### src/rtl/sim_host_dev.sv
// rtl/sim_host_dev.sv - simulation host device: exit latch, console FIFO, 64-bit cycle counter
// Optional watchdog built when SIM_HOST_WATCHDOG_EN is defined.
module sim_host_dev #(
   parameter int unsigned     XLEN        = 32,
   parameter logic [XLEN-1:0] BASE_ADR    = '0,
   parameter int unsigned     CON_DEPTH   = 16,
   parameter int unsigned     WDOG_CYCLES = 1_000_000
) (
   input  logic            clk,
   input  logic            rst,
   input  logic            r_v,
   input  logic            w_v,
   input  logic [XLEN-1:0] adr,
   input  logic [XLEN-1:0] data,
   input  logic [3:0]      strobe,
   output logic [XLEN-1:0] resp,
   output logic            resp_valid,
   output logic            done,
   output logic [XLEN-1:0] exit_code,
   output logic            timeout,
   output logic            con_v,
   output logic [7:0]      con_data,
   input  logic            con_rdy
);

   localparam int unsigned PW = $clog2(CON_DEPTH);
   localparam int unsigned CW = PW + 1;

   logic            resp_valid_q, done_q, timeout_q, ovf_q;
   logic [XLEN-1:0] resp_q, exit_q;
   logic [63:0]     cyc_q, cyc_d;
   logic [31:0]     shadow_q;
   logic [PW-1:0]   wp_q, rp_q;
   logic [CW-1:0]   cnt_q, cnt_d;
   logic [7:0]      mem_q [CON_DEPTH];

   logic            hit, wr, rd, push, pop, push_ok, exit_wr, expire;
   logic [2:0]      sel;
   logic [15:0]     free_slots;
   logic [XLEN-1:0] rdata;

   always_comb begin
      hit        = adr[XLEN-1:5] == BASE_ADR[XLEN-1:5];
      sel        = adr[4:2];
      wr         = hit && w_v;
      rd         = hit && r_v && !w_v;
      exit_wr    = wr && (sel == 3'd0) && !done_q;
      push       = wr && (sel == 3'd1) && strobe[0];
      pop        = (cnt_q != '0) && con_rdy;
      // A pop frees the slot the same-cycle push lands in, so a full FIFO still accepts.
      push_ok    = push && ((cnt_q != CW'(CON_DEPTH)) || pop);
      cnt_d      = cnt_q + CW'(push_ok) - CW'(pop);
      cyc_d      = done_q ? cyc_q : cyc_q + 64'd1;
      free_slots = 16'(CW'(CON_DEPTH) - cnt_q);
      rdata      = '0;
      case (sel)
         3'd1:    rdata = XLEN'({ovf_q, 15'b0, free_slots});
         3'd2:    rdata = XLEN'(cyc_q[31:0]);
         3'd3:    rdata = XLEN'(shadow_q);
         default: rdata = '0;
      endcase
   end

`ifdef SIM_HOST_WATCHDOG_EN
   logic [31:0] wdog_q;
   logic        kick;

   assign kick   = wr && (sel == 3'd4);
   assign expire = !done_q && (wdog_q == WDOG_CYCLES);

   always_ff @(posedge clk) begin
      if (rst)          wdog_q <= '0;
      else if (kick)    wdog_q <= '0;
      else if (!done_q) wdog_q <= wdog_q + 32'd1;
   end
`else
   logic unused_wdog;
   assign expire      = 1'b0;
   assign unused_wdog = ^WDOG_CYCLES;
`endif

   always_ff @(posedge clk) begin
      if (rst) begin
         resp_valid_q <= 1'b0;
         resp_q       <= '0;
         done_q       <= 1'b0;
         exit_q       <= '0;
         timeout_q    <= 1'b0;
         ovf_q        <= 1'b0;
         cyc_q        <= '0;
         shadow_q     <= '0;
         wp_q         <= '0;
         rp_q         <= '0;
         cnt_q        <= '0;
      end else begin
         resp_valid_q <= hit && (r_v || w_v);
         resp_q       <= rd ? rdata : '0;
         cyc_q        <= cyc_d;
         cnt_q        <= cnt_d;
         if (exit_wr) begin
            done_q <= 1'b1;
            exit_q <= data;
         end else if (expire) begin
            done_q    <= 1'b1;
            timeout_q <= 1'b1;
            exit_q    <= XLEN'(32'hDEAD_0001);
         end
         if (rd && (sel == 3'd2)) shadow_q <= cyc_q[63:32];
         if (push && !push_ok)    ovf_q    <= 1'b1;
         if (push_ok)             wp_q     <= wp_q + 1'b1;
         if (pop)                 rp_q     <= rp_q + 1'b1;
      end
   end

   always_ff @(posedge clk) begin
      if (push_ok) mem_q[wp_q] <= data[7:0];
   end

   logic unused_bits;
   assign unused_bits = ^{adr[1:0], strobe[3:1]};

   assign resp       = resp_q;
   assign resp_valid = resp_valid_q;
   assign done       = done_q;
   assign exit_code  = exit_q;
   assign timeout    = timeout_q;
   assign con_v      = cnt_q != '0;
   assign con_data   = con_v ? mem_q[rp_q] : 8'h00;

endmodule
### config.mk
export PLATFORM = ihp-sg13g2
export DESIGN_NAME = sim_host_dev
export DESIGN_NICKNAME = d
export VERILOG_FILES = /design/src/rtl/sim_host_dev.sv
export SDC_FILE = /design/constraint.sdc
export NUM_CORES = 1
export LEC_CHECK = 0
export BUFFER_PORTS_ARGS = -buffer_cell sg13g2_buf_4
export CAP_MARGIN = 30
export CORE_MARGIN = 25
export CORE_UTILIZATION = 59
export DETAILED_ROUTE_END_ITERATION = 8
export PLACE_DENSITY_LB_ADDON = 0.3
export SETUP_SLACK_MARGIN = 0.5
export SYNTH_ARGS = -nofsm -noshare
export SYNTH_HDL_FRONTEND = slang
export SYNTH_SLANG_ARGS = --single-unit
### constraint.sdc
create_clock -name clk -period 1.9 [get_ports clk]
set_input_delay 0.095 -clock clk [delete_from_list [all_inputs] [get_ports clk]]
set_output_delay 0.095 -clock clk [all_outputs]
set_load 0.05 [all_outputs]
==> results of run 1 <==
[final timing paths]
path / cells after the start / to / slack, ns / start
worst max-delay path: 9 / cyc_q[54] / 0.39 / cyc_q[9]
worst min-delay path: 3 / resp[0] / 0.04 / adr[3]
worst max register to register: 9 / cyc_q[54] / 0.39 / cyc_q[9]
worst min register to register: 2 / exit_code[9] / 0.30 / exit_code[9]
[logic make-up (layout without fill, tap and decap cells)]
kind of cell    Yosys count  in the layout  synth area share
flops                   308            308             0.561
xor+xnor                 28             28            0.0151
buf+inv                 169            480            0.0489
simple gates            473            473             0.155
compound gates          173            173            0.0614
other cells               2            309          0.000540
mux                     192            192             0.158
[metal layers]
layer,up-vias,part of all wire,global-route usage
Metal1,5906,-,-
Metal2,5344,0.58,0.284
Metal3,412,0.37,0.135
Metal4,2,0.050,0.00406
Metal5,-,0.00025,0
[what timing repair did]
item	CTS	global route
setup buffers	50	28
cloned	0	0
hold endpoints to repair	54	0
pin swaps	25	29
hold buffers	34	0
gates resized for setup	126	46
setup endpoints to repair	193	208
[power by group through the flow]
stage	Combinational, mW	Sequential, mW	Clock [mW]
floorplan	0.793	8.98	0
global placement	1.02	9.03	0
detailed placement	1.04	9.04	0
CTS	1.21	8.95	5.27
global route	1.39	8.96	5.50
finish	1.31	8.96	5.25
[area by class of cell]
type	count	area, um^2	area share
flip-flops and latches	308	15200	0.429
multi-input cells	866	10700	0.304
repair buffers	402	4970	0.141
tie cells	309	2240	0.0635
clock buffers	49	2030	0.0574
inverters	28	154	0.00437
clock inverters	1	10.9	0.000308
[registers in the layout (all words and copies together), names as in the netlist, named ones only]
signal,count
rp_q,4
resp_valid,1
cnt_q,5
shadow_q,32
resp,32
wp_q,4
mem_q,128
done,1
exit_code,32
cyc_q,64
ovf_q,1
[cell usage in the layout, fill, tap and decap left out, types with 16 or more instances in the layout]
master | synthesis | routed
sg13g2_buf_2 | 15 | 23
sg13g2_xor2_1 | 16 | 16
sg13g2_a21oi_1 | 106 | 100
sg13g2_buf_1 | 113 | 158
sg13g2_nor2b_1 | 32 | 29
sg13g2_buf_4 | 11 | 156
sg13g2_dfrbpq_2 | 0 | 34
sg13g2_mux4_1 | 38 | 38
sg13g2_nand3_1 | 40 | 40
sg13g2_nand2_1 | 166 | 165
sg13g2_buf_16 | 0 | 43
sg13g2_mux2_1 | 154 | 154
sg13g2_dfrbpq_1 | 308 | 274
sg13g2_tiehi | 1 | 308
sg13g2_buf_8 | 2 | 37
sg13g2_nor4_2 | 7 | 17
sg13g2_nor2_1 | 100 | 99
sg13g2_dlygate4sd3_1 | 0 | 34
sg13g2_o21ai_1 | 30 | 30
sg13g2_nand4_1 | 29 | 29
sg13g2_inv_1 | 28 | 27
sg13g2_a22oi_1 | 32 | 32
sg13g2_nor3_2 | 1 | 18
[per-stage QoR]
stage / std cells / power [mW] / setup slack (ns) / instance area (um^2) / util
after floorplan: 1652 / 9.77 / 0.503 / 29100 / -
after global placement: 1801 / 10.1 / 0.176 / 31200 / 0.692
after detailed placement: 1801 / 10.1 / 0.0870 / 31200 / 0.692
after CTS: 1935 / 15.4 / 0.383 / 34800 / 0.773
after global routing: 1963 / 15.9 / 0.307 / 35300 / 0.784
final: 1963 / 15.5 / 0.394 / 35300 / 0.784
[worst register-to-register path, stage by stage, from the launching register on]
cell and delay, ns:
sg13g2_dfrbpq_2 0.20, sg13g2_nand4_1 0.19, sg13g2_nor3_2 0.18, sg13g2_buf_2 0.13, sg13g2_buf_1 0.08, sg13g2_nand3_1 0.11
sg13g2_buf_8 0.13, sg13g2_buf_8 0.08, sg13g2_nor3_2 0.10, sg13g2_mux2_1 0.18
==> results_dict.tcl, run 1 <==
set metrics [dict create \
    cts_max_path_buffers 3 \
    final_min_period_over_clock_period 0.793 \
    post-route-min-period_ns 1.51 \
    cp_max_fo 8 \
    power.clock.fraction 0.339 \
    routed-wl-metal4_um 2760 \
    path_class "reg -> reg" \
    grt_max_degree 9 \
    worst_ep_arrival_time_ns 1.69 \
    dr_vias_cell 5.94 \
    maxCapViolations 0 \
    detail-route-antenna-nets 0 \
    synth_warnings 1 \
    number_of_placement_rows 56 \
    final_global_route_overflow_total 0 \
    unique_cell_type_count_in_the_yosys_netlist 35 \
    route.detailed.wl_per_inst_um 28.3 \
    p_comb_frac 0.084 \
    critical_path.top_delay_family "simple AND/OR/NAND/NOR gates" \
    detailedRoute.firstPassIterationCount 5 \
    pwr-share-seq 0.577 \
    maxClockFrequency_mhz 664 \
    htreeDepth 3 \
    tapcell.inserted 0 \
    numCtsBuffers 48 \
    globalplace.congestion 0.512 \
    wl_metal2_um 32400 \
    pins_over_their_fanout_limit 0 \
    syn-cell-area_um2 26900 \
    globalRouteTotalUtil 0.102 \
    synth_cells 1345 \
    outcome "complete, no violations" \
    cts.root.buffer_cell "sg13g2_buf_8" \
    metal3WireLength_um 20400 \
    timing_worst_slew_pin_value_ns 0.445 \
    power.net_switching_mw 2.59 \
    synth_commonest_cells "sg13g2_dfrbpq_1, sg13g2_nand2_1, sg13g2_mux2_1" \
    skew_ns 0.00754 \
    synth_largest_area_cell "sg13g2_dfrbpq_1" \
    synth-seq-cells 308 \
    post_synth.cell_area_avg_um2 20.0 \
    detailed_router_s_first_iteration_violation_count 656 \
    unrepaired_setup_endpoints_after_global_routing "yes" \
    timing.final.hold_violations 0 \
    filler_cell_count 1605 \
    grt_first_pass_wirelength_um 83400 \
    nNetsFinal 2036 \
    vias 11700 \
    grt_pass1_vias 11700 \
    place.port_buffers 142 \
    chipWidth_um 263 \
    hold_class "in -> reg" \
    dieHeight_um 263 \
    cp-end-kind "flip-flop" \
    hpwl_um 37800 \
    slew_headroom 0.823 \
    pin_count 149 \
    cpPeakStageDelay_ns 0.20 \
    hold-worst-slack_ns 0.0370 \
    start_util 0.597 \
    path_buf_inv 4 \
    startpoint_type_of_the_worst_setup_path "flip-flop" \
    report.final.setup_viol 0 \
    setup-tns-final_ns 0 \
    p_sw_frac 0.167 \
    clk_transition_reported_paths_ns 0.03 \
    design.core.area_um2 45000 \
    drive_gt1_frac 0.175 \
    synth.top_cell.area_share 0.561 \
    vdd_drop_max_mv 7.32 \
    antennaDiodeCount 0 \
    power_per_cell_area_nw_per_um2 439 \
    cp.required_ns 2.08 \
    timing.critical_path.slowest_stage_cell "sg13g2_dfrbpq_2" \
    cts_tree "built" \
    crit_path_cell_trace "nand4_1 -> nor3_2 -> buf_2 -> buf_1 -> nand3_1 -> buf_8 -> buf_8 -> nor3_2 -> mux2_1" \
    drc_errors 0 \
    synthFlopType "sg13g2_dfrbpq_1" \
    worstSkewPairLatency_ns 0.30 \
    syn_to_final_growth_pct 31.3 \
    post_synth_main_area_contributors "sg13g2_dfrbpq_1, sg13g2_mux2_1, sg13g2_mux4_1" \
    post-synth-top-count-cell "sg13g2_dfrbpq_1" \
    final_max_slew_viol_count 0 \
    leakagePower_nw 896 \
    routed_wl_um 55600 \
    seq_area_frac_synth 0.561 \
    p_int_mw 12.9 \
    grt_antenna_before_repair 0 \
    clock-sinks 308 \
    floorplan.die_area_um2 69400 \
]
No activity file was read; power rests on OpenSTA's default activity.
==> run 2, diff against run 1 <==
==> constraint.sdc (replaced) <==
create_clock -name clk -period 1.5 [get_ports clk]
set_input_delay 0.075 -clock clk [delete_from_list [all_inputs] [get_ports clk]]
set_output_delay 0.075 -clock clk [all_outputs]
set_load 0.05 [all_outputs]
==> run 2 against run 1 <==
The flow now finishes with violations (setup timing). Routed wire length is 25% higher. Combinational power is 120% higher. Global-route usage increased by 0.93 points. Total power increased by 35%. Clock-buffer cell count unchanged. Clock power is 28% higher. Die area unchanged.
==> results_dict.tcl, run 2 (synthesis gave the netlist of run 1 again) <==
set metrics [dict create \
    path_class "reg -> reg" \
    place_inst 1849 \
    largest_reg_flops 128 \
    post-place-ws_ns -0.0470 \
    registers.top_by_ff_count "mem_q" \
    cts.root.buffer_cell "sg13g2_buf_8" \
    reg.largest.list "mem_q: 128 flops, cyc_q: 64 flops" \
    slew_headroom 0.873 \
    cts_tree "built" \
    filler_cell_count 1222 \
    finish.instance_area_um2 38400 \
    cp.required_ns 1.69 \
    floorplan.die_area_um2 69400 \
    detail-route-antenna-nets 0 \
    grt_pass1_vias 12200 \
    power.clock.fraction 0.322 \
    pin_count 149 \
    startpoint_of_the_most_critical_register_to_register_path "cyc_q[9]" \
    grt_first_pass_wirelength_um 89800 \
    tapcell.inserted 0 \
    worstSkewPairLatency_ns 0.31 \
    leakagePower_nw 817 \
    detailedRoute.firstPassIterationCount 5 \
    grt_max_degree 9 \
    worst_ep_arrival_time_ns 1.77 \
    routed_wl_um 69500 \
    post_place_cell_area_um2 32300 \
    cp_max_fo 8 \
    globalplace.congestion 0.570 \
    dr_vias_cell 6.37 \
    worst_hold_startpoint "con_rdy" \
    p_sw_frac 0.180 \
    drc_errors 0 \
    chipWidth_um 263 \
    globalRouteTotalUtil 0.111 \
    post-route-min-period_ns 1.58 \
    p_int_mw 17.2 \
    drive_gt1_frac 0.278 \
    clock-sinks 308 \
    power_per_cell_area_nw_per_um2 545 \
    layout.cells.most_common "sg13g2_tiehi" \
    antennaDiodeCount 0 \
    cp-end-kind "flip-flop" \
    cts_max_path_buffers 3 \
    timing.final.ws_setup_ns -0.0834 \
    metal3WireLength_um 26800 \
    multi_input_area_um2 11400 \
    dieHeight_um 263 \
    timing_worst_slew_pin_value_ns 0.319 \
    maxClockFrequency_mhz 632 \
    final_cells 2067 \
    number_of_placement_rows 56 \
    hold-worst-slack_ns 0.0773 \
    report.final.setup_viol 26 \
    critical-path-top-cell-by-count "sg13g2_nand4_1" \
    start_util 0.597 \
    detailed_router_s_first_iteration_violation_count 1056 \
    skew_ns 0.0141 \
    timing.final.hold_violations 0 \
    final_global_route_overflow_total 0 \
    pins_over_their_fanout_limit 0 \
    critical_path.top_delay_family "simple AND/OR/NAND/NOR gates" \
    clk_transition_reported_paths_ns 0.03 \
    startpoint_type_of_the_worst_setup_path "flip-flop" \
    place.port_buffers 142 \
    power.net_switching_mw 3.77 \
    area.sequential_um2 15100 \
    failed_checks "setup timing" \
    route.detailed.wl_per_inst_um 33.6 \
    timing.critical_path.slowest_stage_cell "sg13g2_nand4_1" \
    htreeDepth 3 \
    design.core.area_um2 45000 \
    routed-wl-metal4_um 4880 \
    final_core_utilization 0.853 \
    syn_to_final_growth_pct 42.8 \
    nNetsFinal 2140 \
    hpwl_um 40200 \
    layout.cells.most_common_list "sg13g2_tiehi, sg13g2_dfrbpq_1, sg13g2_buf_1, sg13g2_mux2_1, sg13g2_buf_4" \
    crit_path_cell_trace "nand4_1 -> nor3_2 -> buf_2 -> nand4_1 -> buf_4 -> buf_1 -> nor4_2 -> mux2_1" \
    hold_class "in -> reg" \
    path_buf_inv 3 \
    cpPeakStageDelay_ns 0.21 \
    final_max_slew_viol_count 0 \
    pwr-share-seq 0.541 \
    maxCapViolations 0 \
    outcome "finished, violations left" \
    final_min_period_over_clock_period 1.06 \
    numCtsBuffers 48 \
    wl_metal2_um 37800 \
    vdd_drop_max_mv 9.55 \
    p_comb_frac 0.137 \
    grt_antenna_before_repair 0 \
    unrepaired_setup_endpoints_after_global_routing "yes" \
    crit_path_start "cyc_q[9]" \
    vias 13200 \
]
[run 2: changes by cell type in the layout (fill, tap and decap cells not counted), moves of 12 or more]
cell,previous run,this run
sg13g2_nand2_1,165,95
sg13g2_nand2_2,1,71
sg13g2_a21oi_1,100,51
sg13g2_a21oi_2,6,55
sg13g2_buf_8,37,81
sg13g2_buf_16,43,67
sg13g2_buf_2,23,46
sg13g2_buf_1,158,174
sg13g2_nor2_1,99,87
sg13g2_nor2_2,1,13
[run 2: metal layers]
metal	GRT usage	part of all wire	up-vias
Metal5	0	0.0012	-
Metal2	0.293	0.54	6279
Metal1	-	-	6141
Metal3	0.161	0.39	743
Metal4	0.00437	0.070	13
[run 2: timing repair]
| action | in CTS | in global routing |
|---|---|---|
| setup endpoints to repair | 279 | 303 |
| setup buffers | 74 | 57 |
| resized for setup | 157 | 209 |
| pin swaps | 42 | 89 |
| hold buffers | 37 | 0 |
| hold endpoints to repair | 57 | 0 |
[run 2: stage by stage]
stage / total power, mW / TNS [ns]
floorplan: 12.5 / 0
global placement: 12.9 / 0
detailed placement: 12.9 / -0.258
CTS: 20.1 / -0.0446
global route: 21.3 / -3.37
finish: 20.9 / -0.503
[run 2: final cells by class]
class                           instances  area share
Tie cell                              309      0.0584
Multi-Input combinational cell        866       0.297
Sequential cell                       308       0.394
Clock inverter                          1    0.000284
Inverter                               28     0.00482
Clock buffer                           49      0.0528
Timing Repair Buffer                  506       0.192
[run 2: path summary, 6_finish.rpt]
check	endpoint	slack, ns	cells after the start
max	cyc_q[49]	-0.08	8
min reg2reg	exit_code[16]	0.30	2
max reg2reg	cyc_q[49]	-0.08	8
min	cnt_q[4]	0.08	4
[run 2: power groups by stage]
stage / Sequential (mW) / Clock [mW] / Combinational (mW)
after global placement: 11.4 / 0 / 1.48
final: 11.3 / 6.74 / 2.86
after global routing: 11.3 / 7.01 / 2.99
after detailed placement: 11.4 / 0 / 1.51
after CTS: 11.3 / 6.67 / 2.08
after floorplan: 11.4 / 0 / 1.10
[run 2: tightest hold or removal path, stage by stage]
cell            delay (ns)
sg13g2_buf_4          0.09
sg13g2_a21oi_1        0.07
sg13g2_nand2_1        0.04
sg13g2_a21oi_1        0.06
==> run 3, diff against run 2 <==
--- a/config.mk
+++ b/config.mk
@@ -8,8 +8,10 @@
 export BUFFER_PORTS_ARGS = -buffer_cell sg13g2_buf_4
 export CAP_MARGIN = 30
 export CORE_MARGIN = 25
-export CORE_UTILIZATION = 59
+export CORE_UTILIZATION = 60
+export CTS_BUF_LIST = sg13g2_buf_4 sg13g2_buf_8
 export DETAILED_ROUTE_END_ITERATION = 8
+export GPL_TIMING_DRIVEN = 0
 export PLACE_DENSITY_LB_ADDON = 0.3
 export SETUP_SLACK_MARGIN = 0.5
 export SYNTH_ARGS = -nofsm -noshare
==> run 3 against run 2 <==
The flow still finishes with violations (setup timing). First-iteration DRC count grew 69%. Highest routed layer unchanged. Register-to-register slack lost 0.14 ns. Global-route usage grew 0.92 points. Worst hold slack lost 0.035 ns. Clock power shrank 30%. Die area shrank 1.4%. Sequential share of layout area shrank 0.13 points. Non-clock buffer count grew 9. Critical path depth grew 2. Critical path type unchanged. Final area grew 0.26%. Total power shrank 7.5%.
==> results_dict.tcl, run 3 (synthesis gave the netlist of run 1 again) <==
set metrics [dict create \
    post_place_cell_area_um2 32300 \
    timing.final.ws_setup_ns -0.226 \
    report.final.setup_viol 184 \
    skew_ns 0.0183 \
    place.port_buffers 131 \
    outcome "finished, violations left" \
    syn_to_final_growth_pct 43.2 \
    dr_vias_cell 7.01 \
    cts.root.buffer_cell "sg13g2_buf_8" \
    worst_hold_startpoint "adr[4]" \
    unrepaired_setup_endpoints_after_global_routing "yes" \
    reg.largest.list "mem_q: 128 flops, cyc_q: 64 flops" \
    cp.required_ns 1.66 \
    drc_errors 0 \
    cp_max_fo 8 \
    grt_first_pass_wirelength_um 95100 \
    largest_reg_flops 128 \
    hold_class "in -> reg" \
    antennaDiodeCount 0 \
    layout.cells.most_common_list "sg13g2_tiehi, sg13g2_dfrbpq_1, sg13g2_mux2_1, sg13g2_buf_1, sg13g2_buf_4" \
    htreeDepth 3 \
    floorplan.die_area_um2 68500 \
    pin_count 149 \
    grt_antenna_before_repair 0 \
    final_core_utilization 0.876 \
    clock-sinks 308 \
    post-route-min-period_ns 1.73 \
    grt_max_degree 9 \
    timing.final.hold_violations 0 \
    final_min_period_over_clock_period 1.15 \
    globalRouteTotalUtil 0.120 \
    power_per_cell_area_nw_per_um2 503 \
    startpoint_of_the_most_critical_register_to_register_path "cyc_q[24]" \
    path_class "reg -> reg" \
    pins_over_their_fanout_limit 0 \
    hold-path-cell-count 3 \
    maxCapViolations 0 \
    detailed_router_s_first_iteration_violation_count 1781 \
    routed_wl_um 85100 \
    clk_transition_reported_paths_ns 0.04 \
    hpwl_um 43700 \
    filler_cell_count 1023 \
    detail-route-antenna-nets 0 \
    final_global_route_overflow_total 0 \
    failed_checks "setup timing" \
    maxClockFrequency_mhz 580 \
    vdd_drop_max_mv 17.7 \
    area.sequential_um2 15100 \
    tapcell.inserted 0 \
    drive_gt1_frac 0.299 \
    worst_ep_arrival_time_ns 1.88 \
    worstSkewPairLatency_ns 0.30 \
    final_max_slew_viol_count 0 \
    number_of_placement_rows 55 \
    start_util 0.612 \
    multi_input_area_um2 11500 \
    vias 14600 \
    slew_headroom 0.811 \
    cp-end-kind "flip-flop" \
    finish.instance_area_um2 38500 \
    hold_end "resp[4]" \
    grt_pass1_vias 12400 \
    ff2ff_path_depth 10 \
    r2r-end "cyc_q[36]" \
    detailedRoute.firstPassIterationCount 4 \
    layout.cells.most_common "sg13g2_tiehi" \
    numCtsBuffers 48 \
    cts_tree "built" \
    globalplace.congestion 0.576 \
    route.detailed.wl_per_inst_um 41.0 \
    registers.top_by_ff_count "mem_q" \
    setup.reg_to_reg.worst_slack_ns -0.23 \
    hold-worst-slack_ns 0.0421 \
    leakagePower_nw 766 \
    timing_worst_slew_pin_value_ns 0.474 \
    design.core.area_um2 43900 \
    post-place-ws_ns -0.461 \
    nNetsFinal 2149 \
    dieHeight_um 262 \
    chipWidth_um 262 \
    startpoint_type_of_the_worst_setup_path "flip-flop" \
    cts_max_path_buffers 3 \
]
[run 3: cell types whose count changed in the layout (fill, tap and decap cells not counted), moves of 4 or more]
| cell | delta |
|---|---|
| sg13g2_a21oi_2 | +12 |
| sg13g2_a21oi_1 | -12 |
| sg13g2_nand2_1 | -5 |
| sg13g2_dlygate4sd3_1 | -11 |
| sg13g2_dfrbpq_1 | +6 |
| sg13g2_buf_8 | +62 |
| sg13g2_buf_1 | -22 |
| sg13g2_dfrbpq_2 | -6 |
| sg13g2_buf_16 | -25 |
| sg13g2_buf_2 | +10 |
| sg13g2_nand2_2 | +5 |
| sg13g2_buf_4 | -4 |
[run 3: stage by stage]
step / std cells / TNS (ns) / total power [mW]
4_1_cts: 2004 / -0.553 / 18.3
3_3_place_gp: 1783 / -12.96 / 12.9
6_report: 2077 / -16.45 / 19.4
5_1_grt: 2077 / -21.65 / 19.7
2_1_floorplan: 1652 / 0 / 12.5
3_5_place_dp: 1855 / -58.79 / 13.0
[run 3: how the worst max path moves through the flow]
| stage | from | to | slack (ns) | cells past startpoint |
|---|---|---|---|---|
| 2_1_floorplan | done | cyc_q[47] | 0.18 | 8 |
| 4_1_cts | flip-flop | con_data[6] | -0.14 | 8 |
| 3_5_place_dp | adr[2] | mem_q[4][1] | -0.46 | 11 |
| 5_1_grt | flip-flop | con_data[5] | -0.26 | 8 |
| 3_3_place_gp | adr[29] | mem_q[4][1] | -0.14 | 9 |
| 6_report | cyc_q[24] | cyc_q[36] | -0.23 | 10 |
[run 3: power by group]
group	internal, mW	switching (mW)
logic	1.85	1.51
registers	11.2	0.0631
clock network	2.46	2.24
total	15.6	3.81
[run 3: layout make-up]
type,count,share of cell area
Sequential cell,308,0.393
Multi-Input combinational cell,866,0.299
Timing Repair Buffer,374,0.153
Buffer,141,0.0618
Tie cell,309,0.0583
Clock buffer,50,0.0306
Inverter,28,0.00476
Clock inverter,1,0.000141
[run 3: metal layers]
layer	wire, um	GRT usage	vias to the layer above
Metal5	154	0	-
Metal4	11600	0.0107	28
Metal3	32600	0.182	1341
Metal2	40800	0.301	7055
Metal1	-	-	6139
[run 3: repair_timing]
action,in CTS,in global routing
pin swaps,45,104
gates resized for setup,224,294
hold endpoints to repair,25,0
hold buffers,26,0
setup endpoints to repair,311,310
setup buffers,72,73
cloned,0,0
[run 3: critical path, stage by stage (launching register included)]
cell and delay [ns]:
sg13g2_dfrbpq_1 0.25, sg13g2_nand4_1 0.17, sg13g2_buf_2 0.13, sg13g2_buf_1 0.08, sg13g2_buf_1 0.12, sg13g2_nor2_1 0.17, sg13g2_nand4_1 0.19, sg13g2_buf_2 0.15
sg13g2_buf_8 0.09, sg13g2_or3_1 0.13, sg13g2_a21oi_1 0.11
